File: config.mk
export PLATFORM = asap7
export DESIGN_NAME = amm_rr_arbiter
export DESIGN_NICKNAME = d
export VERILOG_FILES = /design/src/rtl/amm_rr_arbiter.sv
export SDC_FILE = /design/constraint.sdc
export NUM_CORES = 1
export LEC_CHECK = 0
export BUFFER_PORTS_ARGS = -buffer_cell BUFx4_ASAP7_75t_R
export CAP_MARGIN = 20
export CORE_AREA = 1 1 20.7 20.9
export CORNER = BC
export DETAILED_ROUTE_END_ITERATION = 16
export DIE_AREA = 0 0 21.7 21.9
export HOLD_SLACK_MARGIN = 6.0
export RECOVER_POWER = 100
export SLEW_MARGIN = 15
export SYNTH_ARGS = -nofsm -noshare
export SYNTH_HDL_FRONTEND = slang
export SYNTH_SLANG_ARGS = --single-unit
File: constraint.sdc
# times in ps, capacitances in fF
create_clock -name clk -period 330 [get_ports clk]
set_clock_uncertainty 5 [all_clocks]
set_input_delay 66 -clock clk [delete_from_list [all_inputs] [get_ports clk]]
set_output_delay 66 -clock clk [all_outputs]
set_load 2 [all_outputs]
File: src/rtl/amm_rr_arbiter.sv
// Round-robin arbiter sharing one Avalon-MM slave among N_MST masters, with a
// tag FIFO that steers pipelined read data back to the master that issued it.
module amm_rr_arbiter #(
  parameter int N_MST    = 4,
  parameter int A_W      = 32,
  parameter int D_W      = 64,
  parameter int MAX_PEND = 4
) (
  input  logic                     clk,
  input  logic                     rst,
  input  logic [N_MST-1:0]         m_write,
  input  logic [N_MST-1:0]         m_read,
  input  logic [N_MST*A_W-1:0]     m_address,
  input  logic [N_MST*D_W-1:0]     m_writedata,
  output logic [N_MST-1:0]         m_waitrequest,
  output logic [D_W-1:0]           m_readdata,
  output logic [N_MST-1:0]         m_readdatavalid,
  output logic                     s_write,
  output logic                     s_read,
  output logic [A_W-1:0]           s_address,
  output logic [D_W-1:0]           s_writedata,
  input  logic                     s_waitrequest,
  input  logic [D_W-1:0]           s_readdata,
  input  logic                     s_readdatavalid,
  output logic [$clog2(N_MST)-1:0] grant_id,
  output logic                     err_orphan
);
  localparam int GW = $clog2(N_MST);
  localparam int PW = (MAX_PEND > 1) ? $clog2(MAX_PEND) : 1;
  localparam int CW = $clog2(MAX_PEND + 1);

  typedef enum logic {IDLE, BUSY} state_t;

  state_t        state_q, state_d;
  logic [GW-1:0] gnt_q, gnt_d;
  logic [GW-1:0] last_q, last_d;
  logic [GW-1:0] tag_mem_q [MAX_PEND];
  logic [GW-1:0] tag_mem_d [MAX_PEND];
  logic [PW-1:0] wr_ptr_q, wr_ptr_d;
  logic [PW-1:0] rd_ptr_q, rd_ptr_d;
  logic [CW-1:0] cnt_q, cnt_d;
  logic          err_q, err_d;

  logic             fifo_full, fifo_empty, push, pop, busy;
  logic             is_wr, is_rd, rd_block, done, found;
  logic [N_MST-1:0] eligible;
  logic [GW-1:0]    pick, cand;
  logic [GW:0]      sum;

  assign fifo_full  = (cnt_q == CW'(MAX_PEND));
  assign fifo_empty = (cnt_q == '0);
  assign pop        = s_readdatavalid & ~fifo_empty & ~rst;
  assign busy       = (state_q == BUSY) & ~rst;
  assign m_readdata = s_readdata;
  assign grant_id   = (state_q == BUSY) ? gnt_q : last_q;
  assign err_orphan = err_q;

  // A read may only be issued when its tag has somewhere to go this cycle.
  always_comb begin
    s_write         = 1'b0;
    s_read          = 1'b0;
    s_address       = '0;
    s_writedata     = '0;
    m_waitrequest   = '1;
    m_readdatavalid = '0;
    is_wr           = 1'b0;
    is_rd           = 1'b0;
    rd_block        = 1'b0;
    done            = 1'b0;
    if (busy) begin
      is_wr                = m_write[gnt_q];
      is_rd                = m_read[gnt_q] & ~m_write[gnt_q];
      rd_block             = is_rd & fifo_full & ~pop;
      s_write              = is_wr;
      s_read               = is_rd & ~rd_block;
      s_address            = m_address[int'(gnt_q)*A_W +: A_W];
      s_writedata          = m_writedata[int'(gnt_q)*D_W +: D_W];
      m_waitrequest[gnt_q] = s_waitrequest | rd_block;
      done                 = (is_wr | is_rd) & ~s_waitrequest & ~rd_block;
    end
    if (pop) m_readdatavalid[tag_mem_q[rd_ptr_q]] = 1'b1;
  end

  always_comb begin
    eligible = m_write | (m_read & {N_MST{~fifo_full}});
    found    = 1'b0;
    pick     = last_q;
    sum      = '0;
    cand     = '0;
    for (int k = 1; k <= N_MST; k++) begin
      sum = {1'b0, last_q} + (GW+1)'(k);
      if (sum >= (GW+1)'(N_MST)) sum = sum - (GW+1)'(N_MST);
      cand = sum[GW-1:0];
      if (!found && eligible[cand]) begin
        found = 1'b1;
        pick  = cand;
      end
    end
  end

  always_comb begin
    state_d   = state_q;
    gnt_d     = gnt_q;
    last_d    = last_q;
    push      = 1'b0;
    tag_mem_d = tag_mem_q;
    wr_ptr_d  = wr_ptr_q;
    rd_ptr_d  = rd_ptr_q;
    cnt_d     = cnt_q;
    err_d     = err_q | (s_readdatavalid & fifo_empty);
    case (state_q)
      IDLE: begin
        if (found) begin
          gnt_d   = pick;
          state_d = BUSY;
        end
      end
      BUSY: begin
        // A master dropping its request mid-command is abandoned silently.
        if (!(is_wr || is_rd) || done) state_d = IDLE;
        if (done) begin
          last_d = gnt_q;
          push   = is_rd;
        end
      end
      default: state_d = IDLE;
    endcase
    if (push) begin
      tag_mem_d[wr_ptr_q] = gnt_q;
      wr_ptr_d = (wr_ptr_q == PW'(MAX_PEND-1)) ? '0 : wr_ptr_q + PW'(1);
    end
    if (pop) rd_ptr_d = (rd_ptr_q == PW'(MAX_PEND-1)) ? '0 : rd_ptr_q + PW'(1);
    case ({push, pop})
      2'b10:   cnt_d = cnt_q + CW'(1);
      2'b01:   cnt_d = cnt_q - CW'(1);
      default: cnt_d = cnt_q;
    endcase
  end

  always_ff @(posedge clk) begin
    if (rst) begin
      state_q  <= IDLE;
      gnt_q    <= '0;
      last_q   <= GW'(N_MST-1);
      wr_ptr_q <= '0;
      rd_ptr_q <= '0;
      cnt_q    <= '0;
      err_q    <= 1'b0;
    end else begin
      state_q  <= state_d;
      gnt_q    <= gnt_d;
      last_q   <= last_d;
      wr_ptr_q <= wr_ptr_d;
      rd_ptr_q <= rd_ptr_d;
      cnt_q    <= cnt_d;
      err_q    <= err_d;
    end
  end

  always_ff @(posedge clk) begin
    tag_mem_q <= tag_mem_d;
  end
endmodule
After elaboration in Yosys (flattened, before gate mapping). Index checks and enable logic that the tools add are counted.

Flip-flop bits (word level): 21. Word-level logic and storage cells: 139.

Shift-type cells: 2. Bitwise logic cells: 27. Mux-type cells: 51. Equality and inequality tests: 5. Magnitude comparators: 15. $add $sub $neg: 12. Reductions and logical operators: 16.

Operators with widths (count): 256-bit by 9-bit indexed part select with 64-bit output (1); 128-bit by 8-bit indexed part select with 32-bit output (1); 64-bit two-way mux (1); 32-bit two-way mux (1); 2-bit two-way mux (14); 1-bit two-way mux (20); 3-bit greater-or-equal comparator (second input constant) (6); 2-bit by 3-bit < comparator with 1-bit output (second input constant) (6); 1-bit binary-select mux with 2-bit select (6); 1-bit bitwise AND (10); 8-bit bitwise mux (1); 4-bit two-way mux (2); 1-bit NOT (8); 4-bit bitwise OR (2); 2-bit by 1-bit subtractor with 2-bit output (second input constant) (4); 2-bit by 2-bit adder with 3-bit output (second input constant) (2); 2-bit == test (second input constant) (3); 1-bit logical AND (6); 2-bit NOT with 3-bit output (2); 3-bit case mux with 2 select lines (1); 2-bit by 1-bit adder with 2-bit output (second input constant) (2); 4-bit bitwise AND (1); 2-bit binary-select mux with 2-bit select (1); 1-bit demux with 2-bit select (2); 17 further kinds (25).

Logic depth before layout (Yosys ltp). Gate-level depths: netlist (run 1).

Depth after elaboration: 18. Gate-level depth with buffers: 8.

Worst setup path before layout (run 1). No wires, ideal clock.

Path kind: reg2out. Start point: register gnt_q[1]. End point: output port s_address[0]. Slack: 71.6 ps. Cell stages (with the launch flop): 9. Arrival time: 187.4 ps. Buffers on the path: 5. Cells stage by stage: DFFHQNx1 > BUFx6f > BUFx12f > BUFx2 > BUFx2 > BUFx2 > AND2x2 > AO21x1 > OA211x2.

Word-level cells in the longest chain between the ends: 2.

RTL lines: start: declaration (RTL line 35) `logic [GW-1:0] gnt_q, gnt_d;`; start signal: assignment (RTL line 151) `gnt_q <= gnt_d;`; 128-bit by 8-bit indexed part select with 32-bit output (RTL line 76) `s_address = m_address[int'(gnt_q)*A_W +: A_W];`; 32-bit two-way mux (RTL line 70) `if (busy) begin`; end: declaration (RTL line 20) `output logic [A_W-1:0] s_address,`.

No other way between the ends.

Worst setup path after layout (run 1).
Start point: register gnt_q[1]. End point: output port s_writedata[55].

Word-level cells in the longest chain between the ends: 2.

RTL lines: 256-bit by 9-bit indexed part select with 64-bit output (RTL line 77) `s_writedata = m_writedata[int'(gnt_q)*D_W +: D_W];`; 64-bit two-way mux (RTL line 70); end: declaration (RTL line 21) `output logic [D_W-1:0] s_writedata,`.

No other way between the ends.

==> results of run 1 <==
routing by layer:
| layer | share of wire | vias up | track usage |
|---|---|---|---|
| M7 | 0 | - | 0 |
| M6 | 0.015 | 2 | 0.01298 |
| M5 | 0.12 | 60 | 0.05939 |
| M4 | 0.13 | 422 | 0.04563 |
| M3 | 0.38 | 869 | 0.1420 |
| M2 | 0.35 | 4930 | 0.1912 |
| M1 | - | 3860 | - |
cell usage after synthesis, types with 3 or more instances:
cell type / count / area (sq um)
OA21x2: 8 / 0.8165
AND3x1: 7 / 0.6124
BUFx2: 144 / 10.50
AO211x2: 4 / 0.9331
AND2x2: 202 / 17.67
OR3x1: 12 / 1.050
AO21x1: 206 / 18.02
INVx1: 21 / 0.9185
AOI211x1: 3 / 0.5249
AND4x1: 7 / 0.7144
OR4x1: 3 / 0.3062
NOR2x1: 6 / 0.5249
NAND2x1: 16 / 1.400
OR2x2: 103 / 9.010
DFFHQNx1: 21 / 6.124
OA211x2: 104 / 12.13
AOI21x1: 10 / 1.166
OAI22x1: 4 / 0.5832
BUFx6f: 3 / 0.4374
logic make-up (layout without fill, tap and decap cells):
| logic type | Yosys count | in the layout | share of synthesized area |
|---|---|---|---|
| flops | 21 | 21 | 0.07099 |
| xor+xnor | 4 | 4 | 0.007776 |
| buf+inv | 172 | 572 | 0.1428 |
| simple gates | 361 | 361 | 0.3698 |
| compound gates | 347 | 347 | 0.4086 |
final cells by class:
cell class	count	area (sq um)	area share
Multi-Input combinational cell	712	67.88	0.4955
Inverter	23	1.312	0.009579
Tap cell	146	4.257	0.03108
Timing Repair Buffer	545	56.82	0.4148
Clock buffer	4	0.5395	0.003938
Sequential cell	21	6.182	0.04513
stage by stage:
| step | worst slack [ps] | cells | cell area (sq um) | util |
|---|---|---|---|---|
| floorplan | 71.57 | 905 | 86.26 | - |
| global placement | 28.75 | 1432 | 133.5 | 0.3446 |
| finish | -1.112 | 1451 | 137.0 | 0.3536 |
| detailed placement | 28.37 | 1432 | 133.5 | 0.3446 |
| global route | -2.716 | 1451 | 137.0 | 0.3536 |
| CTS | 1.047 | 1439 | 134.7 | 0.3477 |
worst paths after layout:
kind	depth (start not counted)	slack, ps	to
hold / removal	1	32	tag_mem_q[6]$_DFFE_PP_
setup / recovery	7	-1	s_writedata[55]
hold reg to reg	1	32	tag_mem_q[6]$_DFFE_PP_
setup reg to reg	8	77	cnt_q[0]$_SDFFE_PP0P_
where the power goes:
group          total (W)  leakage [nW]  switching [W]  internal [W]
logic           0.000600           107       0.000205      0.000395
clock network  0.0000746         0.457      0.0000324     0.0000423
registers       0.000119          3.33     0.00000963      0.000109
placed cells by master, fill, tap and decap left out, drive strengths merged, types with 4 or more instances in the layout:
| master | netlist | final |
|---|---|---|
| OR2 | 103 | 103 |
| AND3 | 7 | 7 |
| BUF | 149 | 549 |
| INV | 23 | 22 |
| AOI21 | 10 | 10 |
| DFFHQN | 21 | 21 |
| AO211 | 4 | 4 |
| AND2 | 202 | 202 |
| OA21 | 8 | 8 |
| NOR2 | 6 | 6 |
| XNOR2 | 4 | 4 |
| AND4 | 7 | 7 |
| OAI22 | 4 | 4 |
| OR3 | 13 | 13 |
| AO21 | 206 | 206 |
| OA211 | 104 | 104 |
| NAND2 | 16 | 16 |
flip-flops by register name, indices dropped and copies added (netlist names):
signal / flops
cnt_q: 3
err_orphan: 1
gnt_q: 2
last_q: 2
rd_ptr_q: 2
state_q: 1
tag_mem_q: 8
wr_ptr_q: 2
worst register-to-register path, delay by kind of cell, from the launching register on:
| kind | cells | stage delay (ps) |
|---|---|---|
| xor+xnor | 1 | 26 |
| compound gates | 2 | 37 |
| simple gates | 3 | 88 |
| flops | 1 | 53 |
| buf+inv | 2 | 38 |
what timing repair did:
action                                  4_1_cts  5_1_grt
endpoints found under the hold margin         0        0
endpoints found under the setup margin       66       54
setup buffers                                 3        6
gates cloned                                  0        6
pin swaps                                     1        8
resized for setup                             6       24
==> results.md, run 1 <==
- Outcome: finished with violations
- Violated checks: setup timing
- Overall Global Routing Usage: 0.08923
- Clk pin slew, worst setup/hold paths: 19 ps
- Seq/Total Area, Yosys: 0.07099
- Slowest stage delay, CP: between 50 and 60 ps
- Hold Startpoint: tag_mem_q[6]$_DFFE_PP_
- Longest Clk Path Bufs: 2
- Port Buffers: between 500 and 600
- I/O Pins: around 630
- Largest delay share family, worst path: buffers and inverters
- Synth warn: 1
- DP Wirelength: a little over 3000 um
- Total grt overflow: 0
- Final setup TNS: -3.497 ps
- WL M3: roughly 1400 um
- DR DRC count: 0
- Crit path max fanout: 45
- Hold slack: between 30 and 40 ps
- Hold Path Class: reg2reg
- Number of global-route vias before repair: between 9000 and 10000
- Post-layout min period: about 330 ps
- Final worst setup slack: -1.112 ps
- Final period utilization: 1.003
- Peak VDD IR: ~2.1 mV
- First drt pass iteration count: 3
- DRT iter0 DRCs: approximately 170
- # diodes: 0
- Setup crit end kind: primary output
- CP arrival: 260 ps
- Post-synth top flop: DFFHQNx1
- Clock Tree Root: BUFx4
- Num CTS Buffers: 3
- Pin count of the biggest net entering global routing: a little under 60
- Max-Cap Viols: 0
- Slew @ Worst Pin: 165.1 ps
- LEAKAGE: roughly 110 nW
- Final Setup Violations: 4
- M4 WL: 504 um
- Layout cell share with drive strength beyond 1: 0.7533
- CTS sink count: 21
- Die Y: 21.90 um
- Max Fclk: 3020 MHz
- Synth Cell Area: 86.26 sq um
- WS Path Type: reg2out
- # fillers: ~1900
- First-pass GRT wire length: around 5400 um
- Worst skew pair latency: between 30 and 40 ps
- CP Data Required Time: roughly 260 ps
- PwrDens: 5792 nW/um^2
- Final wirelength: ~3800 um
- DR vias/cell: 6.990
- Core area: roughly 390 sq um
- Row count: 73
- Die X: about 22 um
- Area grow syn2layout: 58.82%
- GP Congestion: 0.5853
- Wire per inst: 2.641 um
- Critical path cell sequence: BUFx6f > CKINVDCx8 > BUFx12f > AO21x1 > OR2x2 > OA211x2 > BUFx4
- Worst Setup SP: gnt_q[1]$_SDFFE_PP0P_
- Slowest CP cell: DFFHQNx3
- Post-layout nets: about 1800
- Htree depth: 1
- Element type at the critical path start: register
- Hold Buf Count CTS: 0
- DRT M2 WL: 1356 um
- Routed vias: slightly above 10000
- Post-synth cell types: 33
- Endpoints failing hold: 0
- CTS tree: built
- Worst path bufs/invs: 4
- FF-to-FF Start: gnt_q[1]$_SDFFE_PP0P_
- Initial Utilization: 0.2226
- Pwr Total: 0.0007935 W
- Mapped Nets: 1365
- Pins Over Slew Limit: 0
- Asr flop ratio synth: 0
- Mean Syn Cell Area: between 0.09 and 0.1 sq um
- Worst slew margin: 0.4839
- Synth Instances: 905
- Antenna-violating nets left: 0
- #FFs+latches synth: 21
- Die ar.: ~480 sq um
(Power assumes the default switching activity.)
==> run 2, diff against run 1 <==
--- a/config.mk
+++ b/config.mk
@@ -9,6 +9,7 @@
 export CAP_MARGIN = 20
 export CORE_AREA = 1 1 20.7 20.9
 export CORNER = BC
+export CTS_BUF_LIST = BUFx4_ASAP7_75t_R BUFx8_ASAP7_75t_R BUFx16f_ASAP7_75t_R
 export DETAILED_ROUTE_END_ITERATION = 16
 export DIE_AREA = 0 0 21.7 21.9
 export HOLD_SLACK_MARGIN = 6.0
==> results.md, run 2 (same netlist as run 1, synthesis figures left out) <==
- Sequential Power Share: 0.154 (+0.004)
- Clock Tree Root: BUFx4
- M4 Usage GRT: 0.04547 (-0.0001615)
- CP Data Required Time: 259 ps (about the same)
- Row count: 73 (unchanged)
- Die ar.: 475.2 sq um (unchanged)
- M3 GRT Util: 0.1417 (-0.0003763)
- Hold Path Class: reg2reg
- GP Congestion: 0.5853 (unchanged)
- WS Path Type: reg2out
- Num CTS Buffers: 3 (unchanged)
- Longest Clk Path Bufs: 2 (unchanged)
- Core area: 387.4 sq um (unchanged)
- Wire per inst: 2.645 um (+0.17%)
- Multi-input logic area: 67.94 sq um (about the same)
- Outcome: finished with violations
- Die X: 21.70 um (unchanged)
- Max reg flops: 8 (unchanged)
- Clock power frac: 0.070 (-0.024)
- GR Layer Usage M2: 0.1915 (+0.0002934)
- # diodes: 0 (unchanged)
- Most flop-heavy register: tag_mem_q
- Post-route cell area: 137.4 sq um (+0.27%)
- Antenna-violating nets left: 0 (unchanged)
- Total grt overflow: 0 (unchanged)
- First drt pass iteration count: 4 (+1)
- Post-layout min period: 334.7 ps (+3.605 ps)
- Switching Share: 0.3183 (+0.007144)
- Element type at the critical path start: register
- Comb pwr share: 0.776 (+0.020)
- Post-layout nets: 1767 (+0.057%)
- Hold Buf Count CTS: 0 (unchanged)
- Commonest non-fill, non-tap cell in the layout: BUFx4
- CP arrival: 264 ps (+4 ps)
- Slew @ Worst Pin: 170.5 ps (+5.369 ps)
- # fillers: 1937 (+0.052%)
- Setup crit end kind: primary output
- Max-Cap Viols: 0 (unchanged)
- PwrDens: 5660 nW/um^2 (-2.3%)
- Setup slack, reg-to-reg: 69 ps (-8 ps)
- Final Setup Violations: 13 (+9)
- RSZ-0062 raised after global routing: yes
- Number of global-route vias before repair: 9427 (-0.19%)
- Htree depth: 1 (unchanged)
- Crit path max fanout: 34 (-24%)
- Violated checks: setup timing
- CTS tree: built
- Area grow syn2layout: 59.25%
- DR DRC count: 0 (unchanged)
- LEAKAGE: 112.1 nW (+0.86%)
- Worst slew margin: 0.4672 (-0.01678)
- Pre-CTS WS: 28.37 ps (unchanged)
- Final period utilization: 1.014 (+0.01092)
- Overall Global Routing Usage: 0.08913 (-0.0001001)
- DRT iter0 DRCs: 173 (+3.0%)
- Die Y: 21.90 um (unchanged)
- Max Fclk: 2988 MHz (-1.1%)
- Placed Area: 133.5 sq um (unchanged)
- First-pass GRT wire length: 5436 um (about the same)
- Pin count of the biggest net entering global routing: 59 (unchanged)
- Layout cell share with drive strength beyond 1: 0.7534 (about the same)
- Net Sw Power: 0.0002475 W (+0.22%)
- Pins Over Slew Limit: 0 (unchanged)
- CTS sink count: 21 (unchanged)
- Commonest cells after routing, fill and taps aside: 498 x BUFx4, 205 x AO21x1, 201 x AND2x2
- Routed vias: 10210 (+0.66%)
- Final worst setup slack: -4.717 ps (-3.605 ps)
- Global routing's busiest layer: M2
- Worst skew pair latency: 39 ps (about the same)
- DR vias/cell: 7.032 (+0.59%)
- Initial Utilization: 0.2226 (unchanged)
- Port Buffers: 504 (unchanged)
- Biggest regs: tag_mem_q: 8 flops, cnt_q: 3 flops
- I/O Pins: 633 (unchanged)
- DP Wirelength: 3088 um (unchanged)
- Internal: 0.0005299 W (-3.0%)
- Clk pin slew, worst setup/hold paths: 19 ps (about the same)
- Final setup TNS: -24.35 ps (-20.85 ps)
- Final wirelength: 3841 um (+0.23%)
- FF+latch area: 6.182 sq um (unchanged)
- Peak VDD IR: 2.221 mV (+5.4%)
- Endpoints failing hold: 0 (unchanged)
==> run 2: cell types whose count changed in the layout (fill, tap and decap cells not counted), moves of 2 or more <==
cell     delta
BUFx12f     +2
BUFx4      -12
BUFx4f      +8
BUFx6f      +2
==> run 2: final cells by class <==
class,instances,area share
multi-input combinational,712,0.4946
timing repair buffer,545,0.4175
sequential,21,0.04501
tap,146,0.03099
inverter,23,0.008598
clock buffer,3,0.002229
timing repair inverter,1,0.0006369
clock inverter,1,0.0004246
==> run 2: critical path: stages (launching register included) <==
cell,delay (ps)
DFFHQNx3,63
BUFx12f,22
BUFx6f,26
AND2x2,16
AO21x1,15
OR2x2,15
OA211x2,25
BUFx4,21
==> run 2: routing by layer <==
layer	wire length [um]	vias up	share of wire
M1	-	3862	-
M2	1356	4998	0.35
M3	1449	863	0.38
M4	507	419	0.13
M5	468	64	0.12
M6	57	4	0.015
M7	1	-	0.00026
==> run 2: final timing paths <==
path	from	to	cells past startpoint
worst max-delay path	gnt_q[1]$_SDFFE_PP0P_	s_writedata[26]	7
worst min-delay path	tag_mem_q[6]$_DFFE_PP_	tag_mem_q[6]$_DFFE_PP_	1
worst max register to register	gnt_q[1]$_SDFFE_PP0P_	tag_mem_q[0]$_DFFE_PP_	8
worst min register to register	tag_mem_q[6]$_DFFE_PP_	tag_mem_q[6]$_DFFE_PP_	1
==> run 2: repair_timing <==
item,in CTS,in global routing
gates resized for setup,4,48
setup buffers,2,7
pin swaps,1,6
gates cloned,0,7
setup endpoints to repair,65,93
==> run 2: power by group through the flow <==
| stage | combinational [W] | sequential (W) | clock (W) |
|---|---|---|---|
| 3_3_place_gp | 0.000583 | 0.000123 | 0 |
| 5_1_grt | 0.000626 | 0.000120 | 0.0000567 |
| 6_report | 0.000604 | 0.000119 | 0.0000543 |
| 2_1_floorplan | 0.000368 | 0.000119 | 0 |
| 3_5_place_dp | 0.000583 | 0.000123 | 0 |
| 4_1_cts | 0.000587 | 0.000119 | 0.0000546 |
==> run 2: per-stage QoR <==
step / hold slack [ps] / util / power [W] / std cells
final: 31.64 / 0.3545 / 0.0007774 / 1452
after global routing: 33.35 / 0.3545 / 0.0008028 / 1452
after CTS: 32.00 / 0.3462 / 0.0007611 / 1438
after detailed placement: 31.82 / 0.3446 / 0.0007065 / 1432
after global placement: 31.37 / 0.3446 / 0.0007067 / 1432
after floorplan: 30.20 / - / 0.0004875 / 905
==> run 3, diff against run 2 <==
--- a/config.mk
+++ b/config.mk
@@ -13,6 +13,7 @@
 export DETAILED_ROUTE_END_ITERATION = 16
 export DIE_AREA = 0 0 21.7 21.9
 export HOLD_SLACK_MARGIN = 6.0
+export PLACE_DENSITY_LB_ADDON = 0.2
 export RECOVER_POWER = 100
 export SLEW_MARGIN = 15
 export SYNTH_ARGS = -nofsm -noshare
==> results.md, run 3 (same netlist as run 1, synthesis figures left out) <==
- Setup crit end kind: primary output
- GR Layer Usage M2: 0.1949 (+0.003372)
- Max Fclk: 3013 MHz (+0.87%)
- Htree depth: 1 (unchanged)
- Core area: 387.4 sq um (unchanged)
- Final wirelength: 4143 um (+7.9%)
- Number of global-route vias before repair: 9334 (-0.99%)
- Routed vias: 10130 (-0.83%)
- DR DRC count: 0 (unchanged)
- # fillers: 2045 (+5.6%)
- Clk pin slew, worst setup/hold paths: 19 ps (about the same)
- Post-layout nets: 1753 (-0.79%)
- Peak VDD IR: 2.301 mV (+3.6%)
- Port Buffers: 504 (unchanged)
- Max reg flops: 8 (unchanged)
- Total grt overflow: 0 (unchanged)
- Final Setup Violations: 5 (-8)
- Element type at the critical path start: register
- Slew @ Worst Pin: 190.3 ps (+19.83 ps)
- Biggest regs: tag_mem_q: 8 flops, cnt_q: 3 flops
- Hold Path Class: reg2reg
- Crit path max fanout: 36 (+5.9%)
- Max-Cap Viols: 0 (unchanged)
- Slowest stage delay, CP: 62 ps (about the same)
- RSZ-0062 raised after global routing: yes
- CTS tree: built
- CP Data Required Time: 259 ps (about the same)
- FF+latch area: 6.182 sq um (unchanged)
- CP arrival: 261 ps (-3 ps)
- Die ar.: 475.2 sq um (unchanged)
- Row count: 73 (unchanged)
- GP Congestion: 0.5871 (+0.31%)
- M3 GRT Util: 0.1585 (+0.01687)
- Area grow syn2layout: 58.64%
- Layout cell share with drive strength beyond 1: 0.7500 (-0.003446)
- Worst slew margin: 0.4052 (-0.06196)
- Overall Global Routing Usage: 0.09851 (+0.009376)
- Outcome: finished with violations
- Initial Utilization: 0.2226 (unchanged)
- PwrDens: 5688 nW/um^2 (+0.50%)
- Post-layout min period: 331.8 ps (-2.872 ps)
- Wire per inst: 2.881 um (+8.9%)
- Num CTS Buffers: 3 (unchanged)
- DRT iter0 DRCs: 211 (+22%)
- Die X: 21.70 um (unchanged)
- Die Y: 21.90 um (unchanged)
- Pin count of the biggest net entering global routing: 61 (+3.4%)
- Final period utilization: 1.006 (-0.008704)
- Longest Clk Path Bufs: 2 (unchanged)
- CTS sink count: 21 (unchanged)
- Most flop-heavy register: tag_mem_q
- Placed Area: 132.9 sq um (-0.44%)
- I/O Pins: 633 (unchanged)
- Clock Tree Root: BUFx4
- Critical path cell sequence: BUFx6f > BUFx12f > AND2x4 > AO21x1 > OR2x2 > OA211x2 > BUFx4
- WS Path Type: reg2out
- Commonest non-fill, non-tap cell in the layout: BUFx4
- Global routing's busiest layer: M2
- Post-route cell area: 136.8 sq um (-0.38%)
- # diodes: 0 (unchanged)
- LEAKAGE: 111.0 nW (-0.90%)
- First-pass GRT wire length: 5807 um (+6.8%)
- Endpoints failing hold: 0 (unchanged)
- Setup slack, reg-to-reg: 78 ps (+10 ps)
- Worst skew pair latency: 39 ps (about the same)
- Multi-input logic area: 69.85 sq um (+2.8%)
- Final setup TNS: -6.852 ps (+17.50 ps)
- Antenna-violating nets left: 0 (unchanged)
- M4 Usage GRT: 0.05993 (+0.01446)
- Final worst setup slack: -1.844 ps (+2.872 ps)
- Violated checks: setup timing
- Pins Over Slew Limit: 0 (unchanged)
- DR vias/cell: 7.041 (+0.13%)
- Hold Buf Count CTS: 0 (unchanged)
- Slowest CP cell: DFFHQNx3
- First drt pass iteration count: 3 (-1)
- DP Wirelength: 3346 um (+8.4%)
- Commonest cells after routing, fill and taps aside: 493 x BUFx4, 205 x AO21x1, 168 x AND2x2
==> run 3: cell types whose count changed in the layout (fill, tap and decap cells not counted), sizes merged <==
cell	change
INV	-1
BUF	-13
==> run 3: metal layers <==
layer / share of wire / wire, um / vias to the layer above
M7: 0 / 0 / -
M6: 0.0092 / 38 / 2
M5: 0.14 / 576 / 36
M4: 0.14 / 581 / 459
M3: 0.37 / 1548 / 811
M2: 0.34 / 1398 / 4983
M1: - / - / 3834
==> run 3: metrics by stage <==
| stage | worst slack, ps | hold slack, ps | util | std cells | power (W) |
|---|---|---|---|---|---|
| final | -1.844 | 31.67 | 0.3532 | 1438 | 0.0007783 |
| after CTS | 0.4464 | 32.15 | 0.3448 | 1433 | 0.0007617 |
| after global routing | -14.94 | 34.08 | 0.3532 | 1438 | 0.0008063 |
| after detailed placement | 30.08 | 31.96 | 0.3431 | 1426 | 0.0007069 |
| after global placement | 32.75 | 31.24 | 0.3431 | 1426 | 0.0007062 |
| after floorplan | 71.57 | 30.20 | - | 905 | 0.0004875 |
==> run 3: cell type report <==
class	instances	area share
Clock inverter	1	0.0004262
Inverter	23	0.007991
Multi-Input combinational cell	712	0.5105
Timing Repair Buffer	532	0.4026
Tap cell	146	0.03111
Clock buffer	3	0.002238
Sequential cell	21	0.04518
==> run 3: power by group <==
part	total [W]	switching, W	internal (W)
sequential	0.000119	0.00000999	0.000109
combinational	0.000605	0.000207	0.000398
clock	0.0000545	0.0000315	0.0000229
==> run 3: repair_timing <==
item	CTS	global route
setup buffers	3	4
pin swaps	0	43
gates resized for setup	0	71
cloned	0	1
setup endpoints to repair	53	62
==> run 3: final timing paths <==
kind                          start                  endpoint  cells after the start
max           gnt_q[1]$_SDFFE_PP0P_            s_writedata[4]                      7
min          tag_mem_q[6]$_DFFE_PP_    tag_mem_q[6]$_DFFE_PP_                      1
max reg2reg   gnt_q[1]$_SDFFE_PP0P_  wr_ptr_q[1]$_SDFFE_PP0P_                      8
min reg2reg  tag_mem_q[6]$_DFFE_PP_    tag_mem_q[6]$_DFFE_PP_                      1
==> run 3: worst max-delay path: cells and delay by family, from the launching register on <==
| kind | cells | cell delay, ps |
|---|---|---|
| simple gates | 2 | 43 |
| compound gates | 2 | 40 |
| flops | 1 | 62 |
| buf+inv | 3 | 55 |
